[src/rtl/mul_share_pkg.sv]
// Shared types and default sizing for the time-shared multiplier sequencer.
package mul_share_pkg;

  localparam int N_REQ_DEF   = 4;   // requesters sharing the multiplier
  localparam int W_DEF       = 6;   // signed operand width
  localparam int PW_DEF      = 11;  // product width from the multiplier
  localparam int MUL_LAT_DEF = 7;   // edges from operand launch to valid product

  // Counter must be able to hold MUL_LAT itself.
  localparam int CNT_W = $clog2(MUL_LAT_DEF + 1);

  typedef enum logic [1:0] {
    IDLE = 2'd0,
    BUSY = 2'd1,
    RESP = 2'd2
  } state_t;

  // Index width for a requester vector; never zero bits.
  function automatic int idx_w(input int n);
    return (n > 1) ? $clog2(n) : 1;
  endfunction

endpackage

[src/rtl/mul_share_seq_rr_arbiter.sv]
// Combinational round-robin arbiter: first asserted request at or after ptr
// (wrapping) wins. Produces a one-hot grant plus the binary index.
module rr_arbiter #(
  parameter int N  = 4,
  parameter int IW = (N > 1) ? $clog2(N) : 1
) (
  input  logic [N-1:0]  req,
  input  logic [IW-1:0] ptr,
  input  logic          en,
  output logic [N-1:0]  gnt,
  output logic [IW-1:0] idx,
  output logic          any
);

  // Scan from lowest priority to highest so the highest-priority hit is the
  // last assignment and wins without needing a loop break.
  always_comb begin
    int j;
    gnt = '0;
    idx = '0;
    any = 1'b0;
    j   = 0;
    if (en) begin
      for (int k = N - 1; k >= 0; k--) begin
        j = int'(ptr) + k;
        if (j >= N) j = j - N;
        if (req[j]) begin
          idx = IW'(j);
          any = 1'b1;
        end
      end
    end
    if (any) gnt[idx] = 1'b1;
  end

endmodule

[src/rtl/mul_share_seq.sv]
// Time-shares one signed multiplier between N_REQ requesters. One operation
// is in flight at a time: operands are held on mul_a/mul_b for the whole
// multiplier latency, the product is captured, and returned to its owner.
module mul_share_seq
  import mul_share_pkg::*;
#(
  parameter int N_REQ   = N_REQ_DEF,
  parameter int W       = W_DEF,
  parameter int PW      = PW_DEF,
  parameter int MUL_LAT = MUL_LAT_DEF
) (
  input  logic                      clk,
  input  logic                      rst_n,
  input  logic [N_REQ-1:0]          req_valid,
  output logic [N_REQ-1:0]          req_ready,
  input  logic [N_REQ-1:0][W-1:0]   req_a,
  input  logic [N_REQ-1:0][W-1:0]   req_b,
  output logic [N_REQ-1:0]          rsp_valid,
  input  logic [N_REQ-1:0]          rsp_ready,
  output logic [PW-1:0]             rsp_p,
  output logic [W-1:0]              mul_a,
  output logic [W-1:0]              mul_b,
  output logic                      mul_en,
  input  logic [PW-1:0]             mul_p,
  output logic                      busy
);

  localparam int IW = idx_w(N_REQ);
  localparam int CW = $clog2(MUL_LAT + 1);

  state_t           state;
  logic [IW-1:0]    rr_ptr;
  logic [IW-1:0]    owner;
  logic [CW-1:0]    cnt;
  logic [N_REQ-1:0] gnt;
  logic [IW-1:0]    gnt_idx;
  logic             gnt_any;

  // Arbitration is only live in IDLE, so req_ready can never fire while an
  // operation owns the multiplier.
  rr_arbiter #(
    .N  (N_REQ),
    .IW (IW)
  ) u_arb (
    .req (req_valid),
    .ptr (rr_ptr),
    .en  (state == IDLE),
    .gnt (gnt),
    .idx (gnt_idx),
    .any (gnt_any)
  );

  assign req_ready = gnt;

  // Sequencer: launch on grant, count out the latency, capture, then hold the
  // response until its owner accepts it.
  always_ff @(posedge clk or negedge rst_n) begin
    if (!rst_n) begin
      state     <= IDLE;
      rr_ptr    <= '0;
      owner     <= '0;
      cnt       <= '0;
      mul_a     <= '0;
      mul_b     <= '0;
      rsp_p     <= '0;
      rsp_valid <= '0;
      mul_en    <= 1'b0;
      busy      <= 1'b0;
    end else begin
      case (state)
        IDLE: begin
          if (gnt_any) begin
            mul_a  <= req_a[gnt_idx];
            mul_b  <= req_b[gnt_idx];
            owner  <= gnt_idx;
            rr_ptr <= (gnt_idx == IW'(N_REQ - 1)) ? '0 : gnt_idx + 1'b1;
            cnt    <= '0;
            mul_en <= 1'b1;
            busy   <= 1'b1;
            state  <= BUSY;
          end
        end
        BUSY: begin
          // mul_p is only trustworthy once MUL_LAT edges have passed since
          // launch; cnt reaches MUL_LAT exactly on that edge's far side.
          if (cnt == CW'(MUL_LAT)) begin
            rsp_p     <= mul_p;
            rsp_valid <= N_REQ'(1) << owner;
            mul_en    <= 1'b0;
            state     <= RESP;
          end else begin
            cnt <= cnt + 1'b1;
          end
        end
        RESP: begin
          // Only the owner's rsp_ready matters; others are ignored.
          if (rsp_ready[owner]) begin
            rsp_valid <= '0;
            busy      <= 1'b0;
            state     <= IDLE;
          end
        end
        default: begin
          rsp_valid <= '0;
          mul_en    <= 1'b0;
          busy      <= 1'b0;
          state     <= IDLE;
        end
      endcase
    end
  end

endmodule

[config.mk]
export PLATFORM = ihp-sg13g2
export DESIGN_NAME = mul_share_seq
export DESIGN_NICKNAME = d
export VERILOG_FILES = /design/src/rtl/mul_share_pkg.sv /design/src/rtl/mul_share_seq_rr_arbiter.sv /design/src/rtl/mul_share_seq.sv
export SDC_FILE = /design/constraint.sdc
export NUM_CORES = 1
export LEC_CHECK = 0
export BUFFER_PORTS_ARGS = -buffer_cell sg13g2_buf_2
export CAP_MARGIN = 15
export CORE_ASPECT_RATIO = 1.2
export CORE_UTILIZATION = 50
export DETAILED_ROUTE_END_ITERATION = 10
export PLACE_DENSITY = 0.94
export SLEW_MARGIN = 20
export SYNTH_ARGS = -nofsm -noshare
export SYNTH_HDL_FRONTEND = slang
export SYNTH_SLANG_ARGS = --single-unit
[constraint.sdc]
create_clock -name clk -period 2.7 [get_ports clk]
set_input_delay 0.54 -clock clk [delete_from_list [all_inputs] [get_ports clk]]
set_output_delay 0.54 -clock clk [all_outputs]
set_load 0.005 [all_outputs]
## Word-level counts from Yosys, hierarchy flattened

Index checks and enable logic that the tools add are counted.

| word-level totals | value |
|---|---|
| flip-flop bits (word level) | 38 |
| input port bits | 69 |

| cells by class | value |
|---|---|
| add/sub/neg operators | 9 |
| magnitude comparators | 11 |
| eq/ne operators | 8 |
| shift-type cells | 1 |
| multiplexer cells | 55 |
| bitwise logic cells | 3 |
| reduce and logical (&&, ||, !) cells | 10 |

Operator list:

| kind | number |
|---|---|
| $mux W32 | 8 |
| $lt A32 B4 Y1 const B | 4 |
| $ge A32 B4 Y1 const B | 3 |
| $sub A32 B4 Y32 const B | 3 |
| $bmux W6 S2 | 2 |
| $mux W1 | 18 |
| $mux W2 | 9 |
| $reduce_and A3 Y1 | 5 |
| $mux W4 | 3 |
| $mux W6 | 2 |
| $pmux W4 S3 | 1 |
| $bmux W1 S2 | 5 |
| $ne A2 B2 Y1 const B | 4 |
| $add A2 B2 Y3 const B | 2 |
| $lt A2 B3 Y1 const B | 2 |
| $mux W3 | 2 |
| $pmux W1 S3 | 2 |
| $pmux W2 S3 | 1 |
| $pmux W3 S2 | 1 |
| $eq A2 B2 Y1 const B | 2 |
| $reduce_and A2 Y1 | 2 |
| $shl A1 B2 Y4 const A | 1 |
| $sub A2 B3 Y4 const B | 1 |
| $add A2 B1 Y3 const B | 1 |
| other kinds (11) | 13 |

## Logic depth before layout (Yosys ltp)

Gate-level depths: netlist of run 1.

| depth | value |
|---|---|
| word-level depth | 17 |
| mapped depth | 8 |

## By module

From an unflattened synthesis of run 1, not the netlist that was laid out.

| unflattened totals | value |
|---|---|
| cells, all modules | 163 |
| area, all modules | 3,637.8 sq um |

By module, submodules not included:

| module | instances | cells each | area each (sq um) | seq. area each (sq um) |
|---|---|---|---|---|
| mul_share_seq | 1 | 140 | 3,412.8 | 1,861.6 |
| rr_arbiter | 1 | 23 | 225.0 | 0.0 |

## Worst setup path before layout of run 1

Ideal clock, no wire load.

| timing path | value |
|---|---|
| path type | input -> output |
| from | in req_valid[0] |
| to | out req_ready[1] |
| data arrival time | 1.198 ns |
| required time | 2.160 ns |
| path slack | 0.962 ns |
| stages | 6 |
| path buffers | 2 |
| cells stage by stage | nor2b_1 > a221oi_1 > buf_1 > buf_2 > nand2_1 > and2_1 |

| between the ends | value |
|---|---|
| cells in the longest elaborated chain, start to end | 13 |

RTL lines:

| element | line | source |
|---|---|---|
| start, declared | mul_share_seq.sv:14 | `input logic [N_REQ-1:0] req_valid,` |
| $bmux W1 S2 | mul_share_seq_rr_arbiter.sv:27 | `if (req[j]) begin` |
| $mux W1 (implied by the code) (2 in a row) | mul_share_seq_rr_arbiter.sv:27 |  |
| $mux W2 (4 in a row) | mul_share_seq_rr_arbiter.sv:27 |  |
| $mux W2 | mul_share_seq_rr_arbiter.sv:23 | `if (en) begin` |
| $lt A2 B3 Y1 (implied by the code) / $ge A2 B1 Y1 (equally long branches) | mul_share_seq_rr_arbiter.sv:33 | `if (any) gnt[idx] = 1'b1;` |
| $logic_and A1 B1 Y1 (implied by the code) | mul_share_seq_rr_arbiter.sv:33 |  |
| $mux W1 (implied by the code) | mul_share_seq_rr_arbiter.sv:33 |  |
| $demux W1 S2 | mul_share_seq_rr_arbiter.sv:33 |  |
| $mux W4 (*) | mul_share_seq_rr_arbiter.sv:33 |  |
| end, declared | mul_share_seq.sv:15 | `output logic [N_REQ-1:0] req_ready,` |

Mark *: on every way between the ends. The rest lies on a longest branch, timed or not. The select of a mux whose other input is x is not followed.

## Worst setup path after layout of run 1

| timing path | value |
|---|---|
| from | in req_valid[3] |
| to | out req_ready[2] |

The elaborated chain is that of the path after synthesis.

==> results.tsv, run 1 <==
metric	value	unit
cts_setup_buffers	0	
routed_wl	9580	um
drc	0	
yosysTopAreaCell	dfrbpq_1	
status	finished clean	
grt_max_degree	9	
dpl.hpwl	8150	um
setup_viol	0	
grt_overflow	0	
required	2.16	ns
grt_pass1_wl	15000	um
final_hold_viol_count	0	
slew_viol_final	0	
cts_buffers	9	
antenna_cells	0	
synth_cell_type_count	28	
grt.busiest_layer	Metal2	
final_nets	443	
peakVddDrop	5.50	mV
io_pins	102	
synthToLayoutAreaGrowth	26.4	%
syn_area	4040	um^2
path_buf_inv	2	
crit_type	in2out	
grt_usage	8.55	%
die_x	117	um
p_leak	0.190	uW
worstMarginPinSlew	0.475	ns
wire_per_inst	25.6	um
synthCells	254	
num_rows	25	
critPathMaxFanout	7	
start_kind	primary input	
cts-resized-gates	0	
antenna_found_initial	0	
synth_area_leaders	dfrbpq_1, mux2_1, o21ai_1	
fin_skew	0.00211	ns
crit_top_cell	buf_2	
clock_latency	0.22	ns
drt_iter0_drc	129	
synth-seq-cells	38	
final_core_util	66.2	%
htreeDepth	3	
max_freq	499	MHz
avgSynthCellArea	15.9	um^2
cts_root_buffer	buf_4	
relSlewSlack	81.1	%
metal4_usage	0.371	%
place.port_buffers	101	
cts_tree	built	
layout_common_cells	buf_2, dfrbpq_1, inv_1, buf_1, o21ai_1	
clockBufferDepth	2	
die_area	15600	um^2
finalSetupTns	0	ns
fin_crit	2.00	ns
power_density	456	nW/um^2
cts.sinks	38	
vias	2262	
cap_violations	0	
routed_via_density	6.05	
gp_congestion	0.539	
drv_fanout	0	
rsz0062_at_grt	false	
synthesis.nets	323	
die_h	133	um
nWellTaps	0	
period_share	74.2	%
min_path_type	reg2reg	
cts_hold_buf	0	
core	7710	um^2
first_pass_iters	4	
synth_top_area_share	46.1	%
start_util	52.4	%
critPathMaxStageDelay	0.42	ns
final_antenna_net_count	0	
path_clk_slew	0.04	ns
yosysWarnings	1	
seq_area_frac_synth	46.1	%
first_global_vias	2327	
cp_top_family	simple AND/OR/NAND/NOR gates	
end_kind	primary output	
final_common_cell	buf_2	
cp_cell_sequence	buf_2, nor4_1, nor2_2, nand3_1, nor2_1, buf_2	
cp_slowest_cell	nor4_1	
worstPathArrival	1.46	ns
layout-drive-gt1-share	30.2	%
use_metal3	12.1	%
grt_util_metal2	23.4	%
-- tightest hold or removal path, stage by stage, from the launching register on --
cell	delay (ns)
dfrbpq_1	0.18
inv_1	0.04
a22oi_1	0.06
-- cells by family (layout without fill, tap and decap cells) --
family | after synthesis | after routing | share of synthesized area (%)
muxes | 17 | 17 | 7.68
and+or+nand+nor | 91 | 91 | 21.2
buffers and inverters | 44 | 164 | 7.86
xor gates and xnor gates | 2 | 2 | 0.719
AOI/OAI and AO/OA | 62 | 62 | 16.4
DFF | 38 | 38 | 46.1
-- worst paths after layout --
| check | from | endpoint | slack [ns] | depth (start not counted) |
|---|---|---|---|---|
| setup / recovery | req_valid[3] | req_ready[2] | 0.70 | 6 |
| hold / removal | mul_a[0] | mul_a[0] | 0.31 | 2 |
| setup reg to reg | rr_ptr[0] | mul_b[4] | 1.06 | 9 |
| hold reg to reg | mul_a[0] | mul_a[0] | 0.31 | 2 |
| max in group asynchronous | rst_n | mul_a[5] | 1.49 | 4 |
| min in group asynchronous | rst_n | mul_a[3] | 0.54 | 1 |
-- area by class of cell --
type / count / area, um^2
inverter: 28 / 152
fill: 410 / 2600
timing repair buffer: 125 / 1090
clock buffer: 9 / 131
clock inverter: 2 / 10.9
sequential: 38 / 1860
multi-input combinational: 172 / 1860
-- synth_stat cells --
cell	n
nor4_1	2
and3_1	7
mux2_1	16
a22oi_1	9
a21o_1	4
and4_1	7
buf_4	1
and2_2	1
nand4_1	11
nand2_1	19
or2_1	1
mux2_2	1
and2_1	8
a21oi_1	15
nand2b_1	5
nor2b_1	3
o21ai_1	21
nor2_2	1
a221oi_1	13
dfrbpq_1	38
nand3_1	5
nor3_1	8
nor2_1	13
buf_2	2
buf_16	1
inv_1	28
xnor2_1	2
buf_1	12
-- power breakdown --
part / total [uW] / switching (uW) / internal, uW
Clock: 242 / 118 / 124
Sequential: 1250 / 117 / 1140
Combinational: 831 / 418 / 413
-- metal layers --
layer / part of all wire, % / wire [um]
Metal2: 56 / 5330
Metal4: 4.3 / 408
Metal3: 40 / 3840
Metal5: 0 / 0
-- sequential cells by signal (all words and copies together), names as in the netlist --
register   count
mul_a          6
owner          2
cnt            3
busy           1
rr_ptr         2
rsp_valid      4
mul_en         1
state          2
rsp_p         11
mul_b          6
-- metrics by stage --
stage | hold WS [ns] | instance area, um^2 | total power, uW | std cells | worst slack (ns)
global placement | 0.288 | 4970 | 2050 | 363 | 0.761
detailed placement | 0.295 | 4970 | 2100 | 363 | 0.669
finish | 0.305 | 5110 | 2330 | 374 | 0.696
global route | 0.320 | 5110 | 2480 | 374 | 0.573
CTS | 0.307 | 5110 | 2340 | 374 | 0.683
floorplan | 0.282 | 4040 | 1780 | 254 | 0.962
Power figures use the tool's default switching activity.
==> run 2, diff against run 1 <==
- ABC_AREA: unset -> 1
- clock period: 2.7 -> 2 ns (I/O delays scaled with it)
==> results.tsv, run 2 <==
metric	value	unit
final_antenna_net_count	0	
synth_common_cells	dfrbpq_1, nand3_1, nor2_1	
crit_path_start	rr_ptr[0]	
htreeDepth	3	
cts_tree	built	
finalSetupTns	0	ns
wire_per_inst	24.1	um
min-delay-start	rsp_valid[1]	
critPathMaxFanout	7	
min_path_type	reg2reg	
gp_congestion	0.590	
first_global_vias	2422	
synthesis.nets	349	
dpl.hpwl	8200	um
antenna_found_initial	0	
power	3810	uW
start_util	52.4	%
nWellTaps	0	
peakVddDrop	13.7	mV
slew_viol_final	0	
critPathMaxStageDelay	0.25	ns
grt_max_degree	9	
hold-worst-slack	0.309	ns
syn_area	4040	um^2
power_density	732	nW/um^2
grt_usage	8.75	%
clock_latency	0.22	ns
num-fill-cells	394	
max_freq	535	MHz
antenna_cells	0	
p_leak	0.188	uW
final_nets	477	
yosysTopAreaCell	dfrbpq_1	
place.port_buffers	101	
vias	2364	
path_buf_inv	2	
worstPathArrival	1.47	ns
core	7710	um^2
synth_top_area_share	46.0	%
clockBufferDepth	2	
num_rows	25	
cp_top_family	simple AND/OR/NAND/NOR gates	
final_hold_viol_count	0	
cp_slowest_cell	dfrbpq_2	
layout-drive-gt1-share	30.6	%
setup_viol	0	
cap_violations	0	
fin_skew	0.00329	ns
drt_iter0_drc	190	
top_register	rsp_p	
relSlewSlack	81.7	%
layout_common_cells	buf_2, nand3_1, dfrbpq_1, nor2_1, nand2_1	
grt_pass1_wl	15300	um
synth_area_leaders	dfrbpq_1, nand3_1, nor2_1	
avgSynthCellArea	14.4	um^2
synthToLayoutAreaGrowth	28.8	%
routed_wl	9830	um
yosysWarnings	1	
final_common_cell	buf_2	
largest_reg_flops	11	
grt_overflow	0	
end_kind	primary output	
synthFlopType	dfrbpq_1	
cp_cell_sequence	buf_1, nor2_1, nor3_1, nor2_1, nor2_1, nor3_2, nor2_2, nand2_2, nor2_2, buf_2	
first_pass_iters	4	
synthCells	280	
period_share	93.5	%
cts_root_buffer	buf_4	
io_pins	102	
status	finished clean	
synth_cell_type_count	25	
seq_area_frac_synth	46.0	%
die_area	15600	um^2
drc	0	
start_kind	register	
routed_via_density	5.79	
required	1.60	ns
worstMarginPinSlew	0.458	ns
die_h	134	um
crit_top_cell	nor2_1	
fin_crit	1.87	ns
die_x	117	um
r2r-start	rr_ptr[0]	
drv_fanout	0	
cts_buffers	9	
synth-seq-cells	38	
rsz0062_at_grt	false	
path_clk_slew	0.04	ns
cts.sinks	38	
crit_type	reg2out	
top_regs	rsp_p: 11 flops, mul_a: 6 flops, mul_b: 6 flops	
[run 2: changes by cell type after synthesis, moves of 8 or more]
cell | previous run | this run
nor2b_1 | 3 | 24
and2_1 | 8 | 0
a22oi_1 | 9 | 1
nand2_1 | 19 | 32
o21ai_1 | 21 | 9
a221oi_1 | 13 | 0
nor2_1 | 13 | 35
nand3_1 | 5 | 38
[run 2: kinds of logic after synthesis]
family	after synthesis	share of synthesized area [%]
DFF	38	46.0
AOI/OAI and AO/OA	26	6.24
muxes	11	4.93
and+or+nand+nor	169	36.2
xor gates and xnor gates	2	0.718
buffers and inverters	34	5.92
[run 2: where the power goes]
group          internal [uW]  switching (uW)
clock network            168             166
logic                    776            1020
registers               1550             140
total                   2490            1320
[run 2: final timing paths]
| kind | cells after the start | end | slack (ns) |
|---|---|---|---|
| hold / removal | 2 | rsp_valid[1] | 0.31 |
| max in group asynchronous | 3 | cnt[2] | 1.09 |
| setup reg to reg | 14 | mul_b[1] | 0.33 |
| min in group asynchronous | 1 | mul_b[1] | 0.43 |
| hold reg to reg | 2 | rsp_valid[1] | 0.31 |
| setup / recovery | 10 | req_ready[3] | 0.13 |
[run 2: metrics by stage]
stage               util [%]  setup slack, ns  instances  instance area (um^2)
finish                  67.5            0.130        408                  5210
floorplan                  -            0.363        280                  4040
CTS                     66.9          0.00401        404                  5160
global placement        65.1            0.197        393                  5020
detailed placement      65.1            0.153        393                  5020
global route            67.5          0.00506        408                  5210
[run 2: worst min-delay path, stage by stage, from the launching register on]
cell and delay [ns]:
dfrbpq_1 0.18, inv_1 0.04, o21ai_1 0.06
[run 2: routing by layer]
| metal | vias up | routed length [um] | global-route usage [%] |
|---|---|---|---|
| Metal5 | - | 15 | 0 |
| Metal4 | 2 | 311 | 0.0618 |
| Metal3 | 71 | 4310 | 13.3 |
| Metal2 | 1068 | 5200 | 22.9 |
| Metal1 | 1223 | - | - |
[run 2: final cells by class]
type                       instances  area [um^2]  share of cell area, %
timing repair buffer             129         1120                   21.5
clock inverter                     2         10.9                  0.209
sequential                        38         1860                   35.8
clock buffer                       9          131                   2.51
multi-input combinational        208         1960                   37.6
inverter                          22          127                   2.44
[run 2: what timing repair did]
action,CTS,global route
hold buffers,0,0
gates resized for setup,0,4
setup buffers,0,4
setup endpoints to repair,0,4
hold endpoints to repair,0,0
==> run 3, diff against run 2 <==
- BUFFER_PORTS_ARGS: -buffer_cell sg13g2_buf_2 -> unset
- DONT_BUFFER_PORTS: unset -> 1
- PLACE_DENSITY: 0.94 -> 0.79
- SLEW_MARGIN: 20 -> unset
- clock period: 2 -> 1.9 ns (I/O delays scaled with it)
==> results.tsv, run 3 (synthesis gave the netlist of run 2 again) <==
metric	value	unit
wire_per_inst	28.5	um
die_x	117	um
cts.sinks	38	
dpl_cell_area	4060	um^2
synthToLayoutAreaGrowth	5.52	%
grt_max_degree	39	
htreeDepth	3	
nWellTaps	0	
routed_wl	8650	um
min_path_type	in2async	
start_util	52.4	%
cts_buffers	9	
critical_path.endpoint	req_ready[1]	
crit_path_start	rr_ptr[0]	
cts_hold_buf	0	
drc	0	
rsz0062_at_grt	true	
fin_crit	1.77	ns
worstPathArrival	1.39	ns
cap_violations	0	
critPathMaxFanout	7	
gp_congestion	0.589	
grt_pass1_wl	13100	um
max_freq	565	MHz
die_h	134	um
start_kind	register	
required	1.52	ns
ff2ff_setup_slack	0.27	ns
fin_skew	0.00380	ns
clock_latency	0.23	ns
cp_cell_sequence	buf_1, xnor2_1, buf_1, nor2_1, nor2_1, nand2_1, nand3_1, nand2_2, nand2_2, nor2_2	
top_register	rsp_p	
first_global_vias	1932	
die_area	15600	um^2
worst-path-stages	10	
final_hold_viol_count	0	
routed_via_density	6.47	
num_rows	25	
crit_type	reg2out	
end_kind	primary output	
critPathMaxStageDelay	0.22	ns
cts_root_buffer	buf_4	
drv_fanout	0	
worstMarginPinSlew	0.410	ns
dr_wl_metal4	197	um
wl_metal3	3920	um
vias	1968	
largest_reg_flops	11	
clockBufferDepth	2	
setup_viol	0	
first_pass_iters	4	
path_clk_slew	0.04	ns
core	7710	um^2
drt_iter0_drc	267	
stdcell_area	4270	um^2
layout_setup_ws	0.130	ns
grt_usage	7.68	%
io_pins	102	
pre_cts_ws	0.185	ns
route.top_layer_used	Metal4	
routedLengthmetal2	4530	um
cts_tree	built	
final_antenna_net_count	0	
cp_top_family	simple AND/OR/NAND/NOR gates	
slew_viol_final	0	
layout_common_cells	nand3_1, dfrbpq_1, nor2_1, nand2_1	
period_share	93.2	%
relSlewSlack	83.7	%
top_regs	rsp_p: 11 flops, mul_a: 6 flops, mul_b: 6 flops	
layout-drive-gt1-share	8.22	%
r2r-start	rr_ptr[0]	
status	finished clean	
antenna_cells	0	
grt_overflow	0	
r2r_end	mul_a[3]	
antenna_found_initial	0	
place.port_buffers	0	
final_common_cell	nand3_1	
cp_slowest_cell	dfrbpq_2	
path_buf_inv	2	
dpl.hpwl	6970	um
rr_worst_depth	15	
final_nets	373	
## run 3: per-layer routing
layer	global-route usage, %	vias up
Metal5	0	-
Metal1	-	1014
Metal2	19.8	903
Metal3	12.0	51
Metal4	0	0
## run 3: final cells by class
class                      instances  area [um^2]
fill                             433         3440
multi-input combinational        208         1950
sequential                        38         1860
timing repair buffer              25          185
clock buffer                       9          131
inverter                          22          125
clock inverter                     2         10.9
## run 3: worst min path at each step
stage	from	depth (start not counted)	slack (ns)	end
6_report	rst_n	0	0.25	mul_a[0]
5_1_grt	rst_n	0	0.23	mul_b[1]
4_1_cts	rst_n	0	0.25	mul_a[0]
3_5_place_dp	cnt[1]	2	0.30	cnt[1]
3_3_place_gp	cnt[0]	2	0.29	cnt[0]
2_1_floorplan	cnt[0]	2	0.28	cnt[0]
## run 3: metrics by stage
step                      TNS (ns)  hold WS [ns]  utilization, %  cells
after global placement           0         0.293            52.7    286
after floorplan                  0         0.281               -    280
after CTS                        0         0.253            54.5    297
after detailed placement         0         0.303            52.7    286
final                            0         0.251            55.3    304
after global routing       -0.0433         0.234            55.3    304
## run 3: timing repair
action                     4_1_cts  5_1_grt
setup endpoints to repair        0        4
resized for setup                0        4
setup buffers                    0        7
Power of run 3 is left out: the tool's default activity adds up to more than one toggle a clock period on the data nets, which glitch-free logic cannot reach.
